**config.mk**
```make
export PLATFORM = asap7
export DESIGN_NAME = alu_muldiv_pipe
export DESIGN_NICKNAME = d
export VERILOG_FILES = /design/src/rtl/alu_muldiv_pipe_pkg.sv /design/src/rtl/alu_muldiv_pipe_muldiv_iter.sv /design/src/rtl/alu_muldiv_pipe.sv
export SDC_FILE = /design/constraint.sdc
export NUM_CORES = 1
export LEC_CHECK = 0
export BUFFER_PORTS_ARGS = -buffer_cell BUFx2_ASAP7_75t_R
export CAP_MARGIN = 5
export CORE_MARGIN = 2
export CORE_UTILIZATION = 45
export CORNER = WC
export CTS_CLUSTER_DIAMETER = 8
export CTS_CLUSTER_SIZE = 25
export DETAILED_ROUTE_END_ITERATION = 10
export HOLD_SLACK_MARGIN = 12.0
export PLACE_DENSITY_LB_ADDON = 0.08
export SYNTH_ARGS = -nofsm -noshare
export SYNTH_HDL_FRONTEND = slang
export SYNTH_SLANG_ARGS = --single-unit
```
**constraint.sdc**
```tcl
# times in ps, capacitances in fF
create_clock -name clk -period 3020 [get_ports clk]
set_input_delay 302 -clock clk [delete_from_list [all_inputs] [get_ports clk]]
set_output_delay 302 -clock clk [all_outputs]
set_load 1 [all_outputs]
```
**src/rtl/alu_muldiv_pipe_pkg.sv**
```systemverilog
// Shared op-code values and the multiply/divide sequencer state encoding
// for the execute-stage ALU.
package alu_pkg;

    localparam logic [3:0] OP_SLL   = 4'd0;
    localparam logic [3:0] OP_SRL   = 4'd1;
    localparam logic [3:0] OP_SRA   = 4'd2;
    localparam logic [3:0] OP_ADD   = 4'd3;
    localparam logic [3:0] OP_SUB   = 4'd4;
    localparam logic [3:0] OP_AND   = 4'd5;
    localparam logic [3:0] OP_OR    = 4'd6;
    localparam logic [3:0] OP_XOR   = 4'd7;
    localparam logic [3:0] OP_NOR   = 4'd8;
    localparam logic [3:0] OP_SLT   = 4'd9;
    localparam logic [3:0] OP_SLTU  = 4'd10;
    localparam logic [3:0] OP_MULT  = 4'd11;
    localparam logic [3:0] OP_MULTU = 4'd12;
    localparam logic [3:0] OP_DIV   = 4'd13;
    localparam logic [3:0] OP_DIVU  = 4'd14;
    localparam logic [3:0] OP_RSVD  = 4'd15;

    typedef enum logic [1:0] {
        IDLE = 2'd0,
        MUL  = 2'd1,
        DIV  = 2'd2,
        DONE = 2'd3
    } md_state_t;

endpackage

```
**src/rtl/alu_muldiv_pipe_muldiv_iter.sv**
```systemverilog
// Iterative multiply (shift-add) / divide (restoring) unit working on operand
// magnitudes, with sign fix-up applied combinationally while in DONE.
module muldiv_iter
    import alu_pkg::*;
#(
    parameter int N = 32
) (
    input  logic         clk,
    input  logic         reset,
    input  logic         start,
    input  logic         is_div,
    input  logic         is_signed,
    input  logic [N-1:0] a,
    input  logic [N-1:0] b,
    output logic         done,
    output md_state_t    state,
    output logic [N-1:0] hi,
    output logic [N-1:0] lo,
    output logic         ovf,
    output logic         dbz
);

    localparam int CNT_W = $clog2(N) + 1;
    localparam logic [N-1:0] MIN_NEG  = {1'b1, {(N-1){1'b0}}};
    localparam logic [N-1:0] ALL_ONES = {N{1'b1}};

    md_state_t      state_nxt;
    logic [CNT_W-1:0] cnt;
    logic [2*N-1:0] acc;
    logic [N-1:0]   dvs;
    logic           div_mode, neg_p, neg_q, neg_r, ovf_q, dbz_q;

    logic           a_neg, b_neg;
    logic [N-1:0]   a_mag, b_mag, mul_add, div_rem;
    logic [N:0]     mul_sum, div_shift;
    logic           div_ge;
    logic [2*N-1:0] prod_fix;
    logic [N-1:0]   q_fix, r_fix;

    assign a_neg = is_signed & a[N-1];
    assign b_neg = is_signed & b[N-1];
    assign a_mag = a_neg ? -a : a;
    assign b_mag = b_neg ? -b : b;

    // acc holds {partial product, multiplier} or {remainder, dividend/quotient}
    assign mul_add   = acc[0] ? dvs : {N{1'b0}};
    assign mul_sum   = {1'b0, acc[2*N-1:N]} + {1'b0, mul_add};
    assign div_shift = {acc[2*N-1:N], acc[N-1]};
    assign div_ge    = div_shift >= {1'b0, dvs};
    assign div_rem   = div_ge ? N'(div_shift - {1'b0, dvs}) : div_shift[N-1:0];

    always_comb begin
        state_nxt = state;
        case (state)
            IDLE: begin
                if (start) begin
                    if (is_div && b == '0) state_nxt = DONE;
                    else if (is_div)       state_nxt = DIV;
                    else                   state_nxt = MUL;
                end
            end
            MUL, DIV: if (cnt == '0) state_nxt = DONE;
            DONE:     state_nxt = IDLE;
            default:  state_nxt = IDLE;
        endcase
    end

    always_ff @(posedge clk) begin
        if (reset) begin
            state    <= IDLE;
            cnt      <= '0;
            acc      <= '0;
            dvs      <= '0;
            div_mode <= 1'b0;
            neg_p    <= 1'b0;
            neg_q    <= 1'b0;
            neg_r    <= 1'b0;
            ovf_q    <= 1'b0;
            dbz_q    <= 1'b0;
        end else begin
            state <= state_nxt;
            case (state)
                IDLE: begin
                    if (start) begin
                        cnt      <= CNT_W'(N - 1);
                        div_mode <= is_div;
                        neg_p    <= 1'b0;
                        neg_q    <= 1'b0;
                        neg_r    <= 1'b0;
                        ovf_q    <= 1'b0;
                        dbz_q    <= 1'b0;
                        if (is_div && b == '0) begin
                            // Divide by zero skips iterations; no sign fix-up applies.
                            acc   <= {a, ALL_ONES};
                            dbz_q <= 1'b1;
                        end else if (is_div) begin
                            acc   <= {{N{1'b0}}, a_mag};
                            dvs   <= b_mag;
                            neg_q <= a_neg ^ b_neg;
                            neg_r <= a_neg;
                            ovf_q <= is_signed && a == MIN_NEG && b == ALL_ONES;
                        end else begin
                            acc   <= {{N{1'b0}}, b_mag};
                            dvs   <= a_mag;
                            neg_p <= a_neg ^ b_neg;
                        end
                    end
                end
                MUL: begin
                    acc <= {mul_sum, acc[N-1:1]};
                    cnt <= cnt - CNT_W'(1);
                end
                DIV: begin
                    acc <= {div_rem, acc[N-2:0], div_ge};
                    cnt <= cnt - CNT_W'(1);
                end
                default: ;
            endcase
        end
    end

    assign prod_fix = neg_p ? -acc : acc;
    assign q_fix    = neg_q ? -acc[N-1:0] : acc[N-1:0];
    assign r_fix    = neg_r ? -acc[2*N-1:N] : acc[2*N-1:N];

    assign done = (state == DONE);
    assign hi   = div_mode ? r_fix : prod_fix[2*N-1:N];
    assign lo   = div_mode ? q_fix : prod_fix[N-1:0];
    assign ovf  = ovf_q;
    assign dbz  = dbz_q;

endmodule

```
**src/rtl/alu_muldiv_pipe.sv**
```systemverilog
// Registered execute-stage ALU: single-cycle integer ops plus an iterative
// multiply/divide unit that writes the HI/LO pair.
module alu_muldiv_pipe
    import alu_pkg::*;
#(
    parameter int N   = 32,
    parameter int SHW = $clog2(N)
) (
    input  logic         clk,
    input  logic         reset,
    input  logic         in_valid,
    output logic         in_ready,
    input  logic [3:0]   op_code,
    input  logic [N-1:0] operand1,
    input  logic [N-1:0] operand2,
    output logic         out_valid,
    output logic [N-1:0] result,
    output logic         zero,
    output logic         overflow,
    output logic [N-1:0] hi,
    output logic [N-1:0] lo,
    output logic         md_busy,
    output logic         div_by_zero
);

    // Handshake: a request is taken at a posedge where in_valid & in_ready;
    // in_ready drops while the mul/div unit is occupied, so requests then are ignored.
    logic           accept, md_start, md_is_div, md_is_signed;
    logic           md_done, md_ovf, md_dbz;
    logic [N-1:0]   md_hi, md_lo;
    md_state_t      md_state;

    logic [N-1:0]   alu_res, sum, dif;
    logic           alu_ovf;
    logic [SHW-1:0] shamt;

    assign md_busy      = (md_state != IDLE);
    assign in_ready     = ~md_busy;
    assign accept       = in_valid & in_ready;
    assign md_start     = accept && (op_code >= OP_MULT) && (op_code <= OP_DIVU);
    assign md_is_div    = (op_code == OP_DIV) || (op_code == OP_DIVU);
    assign md_is_signed = (op_code == OP_MULT) || (op_code == OP_DIV);

    muldiv_iter #(.N(N)) u_muldiv (
        .clk       (clk),
        .reset     (reset),
        .start     (md_start),
        .is_div    (md_is_div),
        .is_signed (md_is_signed),
        .a         (operand1),
        .b         (operand2),
        .done      (md_done),
        .state     (md_state),
        .hi        (md_hi),
        .lo        (md_lo),
        .ovf       (md_ovf),
        .dbz       (md_dbz)
    );

    assign sum   = operand1 + operand2;
    assign dif   = operand1 - operand2;
    assign shamt = operand1[SHW-1:0];

    always_comb begin
        alu_res = '0;
        alu_ovf = 1'b0;
        case (op_code)
            OP_SLL:  alu_res = operand2 << shamt;
            OP_SRL:  alu_res = operand2 >> shamt;
            OP_SRA:  alu_res = $signed(operand2) >>> shamt;
            OP_ADD: begin
                alu_res = sum;
                alu_ovf = (operand1[N-1] == operand2[N-1]) && (sum[N-1] != operand1[N-1]);
            end
            OP_SUB: begin
                alu_res = dif;
                alu_ovf = (operand1[N-1] != operand2[N-1]) && (dif[N-1] != operand1[N-1]);
            end
            OP_AND:  alu_res = operand1 & operand2;
            OP_OR:   alu_res = operand1 | operand2;
            OP_XOR:  alu_res = operand1 ^ operand2;
            OP_NOR:  alu_res = ~(operand1 | operand2);
            OP_SLT:  alu_res = {{(N-1){1'b0}}, $signed(operand1) < $signed(operand2)};
            OP_SLTU: alu_res = {{(N-1){1'b0}}, operand1 < operand2};
            default: alu_res = '0;
        endcase
    end

    always_ff @(posedge clk) begin
        if (reset) begin
            out_valid   <= 1'b0;
            result      <= '0;
            zero        <= 1'b0;
            overflow    <= 1'b0;
            hi          <= '0;
            lo          <= '0;
            div_by_zero <= 1'b0;
        end else begin
            out_valid <= 1'b0;
            if (md_done) begin
                out_valid   <= 1'b1;
                hi          <= md_hi;
                lo          <= md_lo;
                result      <= md_lo;
                zero        <= (md_lo == '0);
                overflow    <= md_ovf;
                div_by_zero <= md_dbz;
            end else if (accept && !md_start) begin
                out_valid   <= 1'b1;
                result      <= alu_res;
                zero        <= (alu_res == '0);
                overflow    <= alu_ovf;
                div_by_zero <= 1'b0;
            end
        end
    end

endmodule
```
==> results.ini, run 1 <==
[run_status]
run_status = finished, violations left
violations = slew limit

[floorplanning]
initial_utilization_pct = 45.5
ioPinCount = 173
die_area_mm2 = 0.00123
die_h_um = 35.0
die-width_um = 35.0
rows = 114
fp.coreArea_um2 = 952

[critical_path]
path_cells = BUFx3 -> INVx3 -> AOI211x1 -> OA31x2 -> OR3x1 -> AO221x1 -> AO21x1 -> AO31x2 -> AO221x1 -> AO33x2 -> AOI21x1 -> FAx1 -> AOI211x1 -> OA211x2 -> OA21x2 -> OA211x2 -> OA211x2 -> AND5x1 -> AO32x1
cp-end-kind = register
slowest_stage = INVx3
max_stage_delay_ps = 77
crit_fanout = 34
start_kind = input port
path_delay_family = compound AO/OA/AOI/OAI gates
path_buf_inv = 2
crit_type = in -> reg
critPathArrivalTime_ps = 1360
timing.critical_path.required_ps = 3139
path_common_cell = OA211x2

[sta]
slew_viol_final = 46
fin_crit_sh_pct = 41.1
final.setup_skew_ps = 16.2
worst_pin_slew_ps = 347
finalSetupViolCount = 0
relSlewSlack_pct = -8.45
finalSetupTns_ps = 0
hold-worst-slack_ps = 85.3
fin_crit_ps = 1241
fmax_ghz = 0.806
finalHoldViolations = 0
rsz0062_at_grt = no

[routing]
drt_first_pass_iters = 5
vias = 38300
avgRoutedWirePerCell_um = 3.84
wl_um = 15400
ant_nets = 0
drc = 0
vias_per_cell = 9.59
drt_iter0_drc = 1226

[power_and_ir_drop]
switching_share_pct = 41.6
intPower_mw = 0.354
ir_drop_v = 0.000721
p_leak_nw = 5400
p_per_area_mw_per_mm2 = 1390
combPwrFrac_pct = 64.4
seq_power_share_pct = 20.7
p_sw_mw = 0.256
clkPwrFrac_pct = 14.8

[finish]
antenna_cells = 0
seqCellArea_um2 = 61.3
drive_above_1_share_pct = 44.3
syn_to_final_growth_pct = 1.99
n_fill_cell = 5103
num-nets-final = 3771
layout_commonest_cell = AO21x1
multi_input_area_um2 = 327
final_cell_mix = AO21x1, INVx1, OA211x2

[placed_design]
io_buffers = 172
gp_congestion = 0.706
hpwl_um = 11900

[logic_synthesis]
ys_top_cells_by_area = DFFHQNx1, XNOR2x2, OA211x2
synth_top_area_share_pct = 14.1
synthesis.nets = 3946
synth.distinct_cells = 42
syn_area_um2 = 433
synth_area_leader_cell = DFFHQNx1
syn_inst = 3869
synth.avg_cell_area_um2 = 0.112
ys_seq_elements = 210
ys_warn_count = 1
yosysSeqAreaShare_pct = 14.1

[cts]
numClockSinks = 210
hold_buffers = 0
numCtsBuffers = 24
clock_path_buffers = 3
clk_latency_ps = 142
cts_setup_buffers = 0
clk_pin_slew_ps = 23
h-tree-depth = 1
cts-root-buf = BUFx8
ctsResizeCount = 0
cts_tree = done

[global_route]
grt_max_degree = 104
grt_overflow_total = 0
first_global_vias = 31900
track_usage_pct = 14.1
grt_pass1_wl_um = 21300

[job]
drv_cap = 0

[hold_path]
hold_class = reg -> reg

==> through the flow <==
step | utilization, % | total power [mW] | worst slack, ps | instances | cell area (um^2)
2_1_floorplan | - | 0.471 | 1751 | 3869 | 433
3_3_place_gp | 44.9 | 0.519 | 1681 | 3954 | 427
3_5_place_dp | 44.9 | 0.521 | 1676 | 3954 | 427
4_1_cts | 46.4 | 0.612 | 1812 | 3998 | 442
5_1_grt | 46.4 | 0.635 | 1775 | 3998 | 442
6_report | 46.4 | 0.615 | 1779 | 3998 | 442
==> cell families after synthesis <==
| logic type | synth area share (%) |
|---|---|
| AOI/OAI and AO/OA | 36.8 |
| and+or+nand+nor | 24.2 |
| buffers and inverters | 10.3 |
| xor gates and xnor gates | 11.2 |
| DFF | 14.1 |
| adders and majority gates | 3.31 |
==> power by group through the flow <==
stage / Clock, mW / Combinational [mW] / Sequential (mW)
floorplan: 0 / 0.363 / 0.109
global placement: 0 / 0.390 / 0.129
detailed placement: 0 / 0.392 / 0.129
CTS: 0.0917 / 0.393 / 0.127
global route: 0.0945 / 0.411 / 0.129
finish: 0.0912 / 0.396 / 0.128
==> final cells by class <==
| class | count | area share, % |
|---|---|---|
| multi-input cells | 2925 | 74.1 |
| flip-flops and latches | 210 | 13.9 |
| repair buffers | 225 | 3.83 |
| inverters | 308 | 3.07 |
| well taps | 286 | 1.89 |
| clock buffers | 26 | 1.82 |
| clock inverters | 18 | 1.45 |
==> final timing paths <==
check                        from                to  slack [ps]  cells past startpoint
hold reg to reg         result[9]         result[9]          85                      1
setup reg to reg  u_muldiv.acc[0]  u_muldiv.acc[62]        1911                     17
hold / removal          result[9]         result[9]          85                      1
setup / recovery      operand1[2]              zero        1779                     19
==> flip-flops by register name, indices dropped and copies added, names as in the netlist, 2 cells and up <==
signal,flops
u_muldiv.acc,64
hi,32
lo,32
result,32
u_muldiv.dvs,32
u_muldiv.cnt,6
u_muldiv.state,2
==> routing by layer <==
layer  part of all wire, %  vias to the layer above  routed length [um]  track usage, %
M4                      14                      373                2210            6.12
M5                     3.6                       24                 550            3.11
M6                    0.33                        0                  51           0.360
M3                      46                     3142                7030            27.4
M1                       -                    13500                   -               -
M2                      36                    21400                5510            32.1
M7                       0                        -                   0               0
==> Yosys cell counts (all sizes together) <==
library cell and number:
NOR2 169, INV 308, OR4 33, OA221 9
AO31 5, AND2 236, AOI21 50, NOR3 5
XNOR2 238, AOI22 26, FA 6, OR5 8
OA222 9, AO211 8, AND4 61, NAND2 204
OA22 18, OAI22 5, OR3 164, BUF 426
OA31 7, AO21 356, MAJ 100, AOI221 24
XOR2 65, OA211 300, AOI211 69, OAI21 52
OA21 235, AO32 34, OA33 12, AO33 3
OR2 121, AO221 108, DFFHQN 210, AO22 22
NAND3 7, AND5 23, AND3 133
Power figures use the tool's default switching activity.
==> run 2: changes to the inputs <==
==> constraint.sdc (replaced) <==
# times in ps, capacitances in fF
create_clock -name clk -period 1244 [get_ports clk]
set_input_delay 124.4 -clock clk [delete_from_list [all_inputs] [get_ports clk]]
set_output_delay 124.4 -clock clk [all_outputs]
set_load 1 [all_outputs]
==> run 2 against run 1 <==
The flow now finishes without violations. Via count about the same. Register-to-register slack lost 1700 ps. Largest power group unchanged. Clock power up 140%. Design area about the same. Critical path depth fell by 2. Global-route usage about the same. Combinational power increased by 140%. Largest cell class unchanged.
==> results.ini, run 2 (same netlist as run 1, synthesis figures left out) <==
[run_status]
run_status = finished clean

[power_and_ir_drop]
p_leak_nw = 5420  ; +0.31%
switching_share_pct = 41.3  ; -0.27 points
combPwrFrac_pct = 64.8  ; +0.4 points
intPower_mw = 0.865  ; +140%
seq_power_share_pct = 20.7  ; about the same
p_sw_mw = 0.613  ; +140%
clkPwrFrac_pct = 14.5  ; -0.3 points
ir_drop_v = 0.00189  ; +160%
p_per_area_mw_per_mm2 = 3360  ; +140%

[sta]
final.setup_skew_ps = 18.7  ; +2.52 ps
slew_viol_final = 0  ; -100%
finalHoldViolations = 0  ; unchanged
fin_crit_sh_pct = 84.2
relSlewSlack_pct = 12.0  ; +20 points
finalSetupTns_ps = 0  ; unchanged
fmax_ghz = 0.955
worst_pin_slew_ps = 282  ; -65.4 ps
finalSetupViolCount = 0  ; unchanged
fin_crit_ps = 1047
rsz0062_at_grt = no

[critical_path]
start_kind = register
r2r_start = u_muldiv.acc[0]
timing.critical_path.required_ps = 1369  ; -1770 ps
critPathArrivalTime_ps = 1172  ; -188 ps
path_cells = OR3x1 -> INVx1 -> FAx1 -> INVx1 -> FAx1 -> OR4x1 -> AND4x1 -> AO211x2 -> AO21x1 -> AO22x1 -> AO32x1 -> OA21x2 -> OA22x2 -> AND4x1 -> OR5x1 -> OR2x2 -> OA211x2
max_stage_delay_ps = 153  ; +76 ps
path_buf_inv = 2  ; unchanged
slowest_stage = DFFHQNx3
crit_fanout = 15  ; -56%
crit_start = u_muldiv.acc[0]
cp-end-kind = register
crit_type = reg -> reg
path_delay_family = compound AO/OA/AOI/OAI gates

[floorplanning]
die_h_um = 35.0  ; unchanged
ioPinCount = 173  ; unchanged
rows = 114  ; unchanged
die-width_um = 35.0  ; unchanged
fp.coreArea_um2 = 952  ; unchanged
initial_utilization_pct = 45.5  ; unchanged
die_area_mm2 = 0.00123  ; unchanged

[finish]
n_fill_cell = 5091  ; -0.24%
utilization_pct = 46.4  ; about the same
layout_commonest_cell = AO21x1
largest_register_ffs = 64  ; unchanged
regMostFlops = u_muldiv.acc
drive_above_1_share_pct = 44.6  ; +0.30 points
syn_to_final_growth_pct = 2.05  ; about the same
antenna_cells = 0  ; unchanged
num-nets-final = 3791  ; +0.53%
final_cell_mix = AO21x1, INVx1, OA211x2

[job]
drv_cap = 0  ; unchanged

[placed_design]
io_buffers = 172  ; unchanged
hpwl_um = 12000  ; +0.36%
gp_congestion = 0.695  ; -1.5%

[cts]
cts_setup_buffers = 0  ; unchanged
cts-root-buf = BUFx8
hold_buffers = 0  ; unchanged
clk_pin_slew_ps = 22  ; about the same
cts_tree = done
h-tree-depth = 1  ; unchanged
numClockSinks = 210  ; unchanged
ctsResizeCount = 0  ; unchanged
clk_latency_ps = 142  ; about the same
clock_path_buffers = 3  ; unchanged
numCtsBuffers = 24  ; unchanged

[routing]
drt_iter0_drc = 1064  ; -13%
wl_m3_um = 7020  ; -0.14%
vias = 38300  ; -0.016%
wl_um = 15300  ; -0.56%
wl_m4_um = 2190  ; -1.2%
wl_m2_um = 5540  ; +0.53%
ant_nets = 0  ; unchanged
drc = 0  ; unchanged
drt_first_pass_iters = 5  ; unchanged
vias_per_cell = 9.54  ; -0.51%
avgRoutedWirePerCell_um = 3.80  ; -1.1%

[global_route]
grt_max_degree = 85  ; -18%
track_usage_pct = 14.1  ; -0.048 points
grt_pass1_wl_um = 21400  ; +0.26%
first_global_vias = 32500  ; +1.8%
grt_overflow_total = 0  ; unchanged

[hold_path]
min-delay-start = reset
hold_class = in -> reg

run 2: power groups by stage:
stage / Sequential [mW] / Clock, mW / Combinational (mW)
after global routing: 0.312 / 0.222 / 0.995
final: 0.308 / 0.215 / 0.961
after detailed placement: 0.312 / 0 / 0.948
after CTS: 0.307 / 0.216 / 0.950
after global placement: 0.311 / 0 / 0.943
after floorplan: 0.263 / 0 / 0.873
run 2: layout make-up:
cell class / count / area [um^2] / share of cell area, %
well taps: 286 / 8.34 / 1.89
clock inverters: 16 / 4.29 / 0.970
clock buffers: 28 / 8.69 / 1.97
inverters: 308 / 13.6 / 3.07
repair buffers: 245 / 18.6 / 4.21
flip-flops and latches: 210 / 61.3 / 13.9
multi-input cells: 2925 / 327 / 74.0
run 2: path summary, 6_finish.rpt:
check	endpoint	slack, ps	cells after the start
max	u_muldiv.acc[62]	197	17
min	u_muldiv.dvs[28]	68	2
max reg2reg	u_muldiv.acc[62]	197	17
min reg2reg	result[21]	85	1
run 2: metrics by stage:
step / power [mW] / std cells / hold slack [ps] / area [um^2] / worst slack, ps
after floorplan: 1.14 / 3869 / 82.5 / 433 / 3.64
after global placement: 1.25 / 3974 / 85.3 / 429 / 126
after detailed placement: 1.26 / 3974 / 84.7 / 429 / 118
after CTS: 1.47 / 4018 / 62.5 / 442 / 213
after global routing: 1.53 / 4018 / 67.4 / 442 / 176
final: 1.48 / 4018 / 67.9 / 442 / 197
run 2: routing by layer:
layer / track usage [%] / part of all wire [%] / vias to the layer above
M1: - / - / 13500
M2: 32.3 / 36 / 21200
M3: 27.3 / 46 / 3278
M4: 5.90 / 14 / 395
M5: 2.60 / 3.2 / 20
M6: 0.415 / 0.16 / 2
M7: 0.393 / 0.10 / -
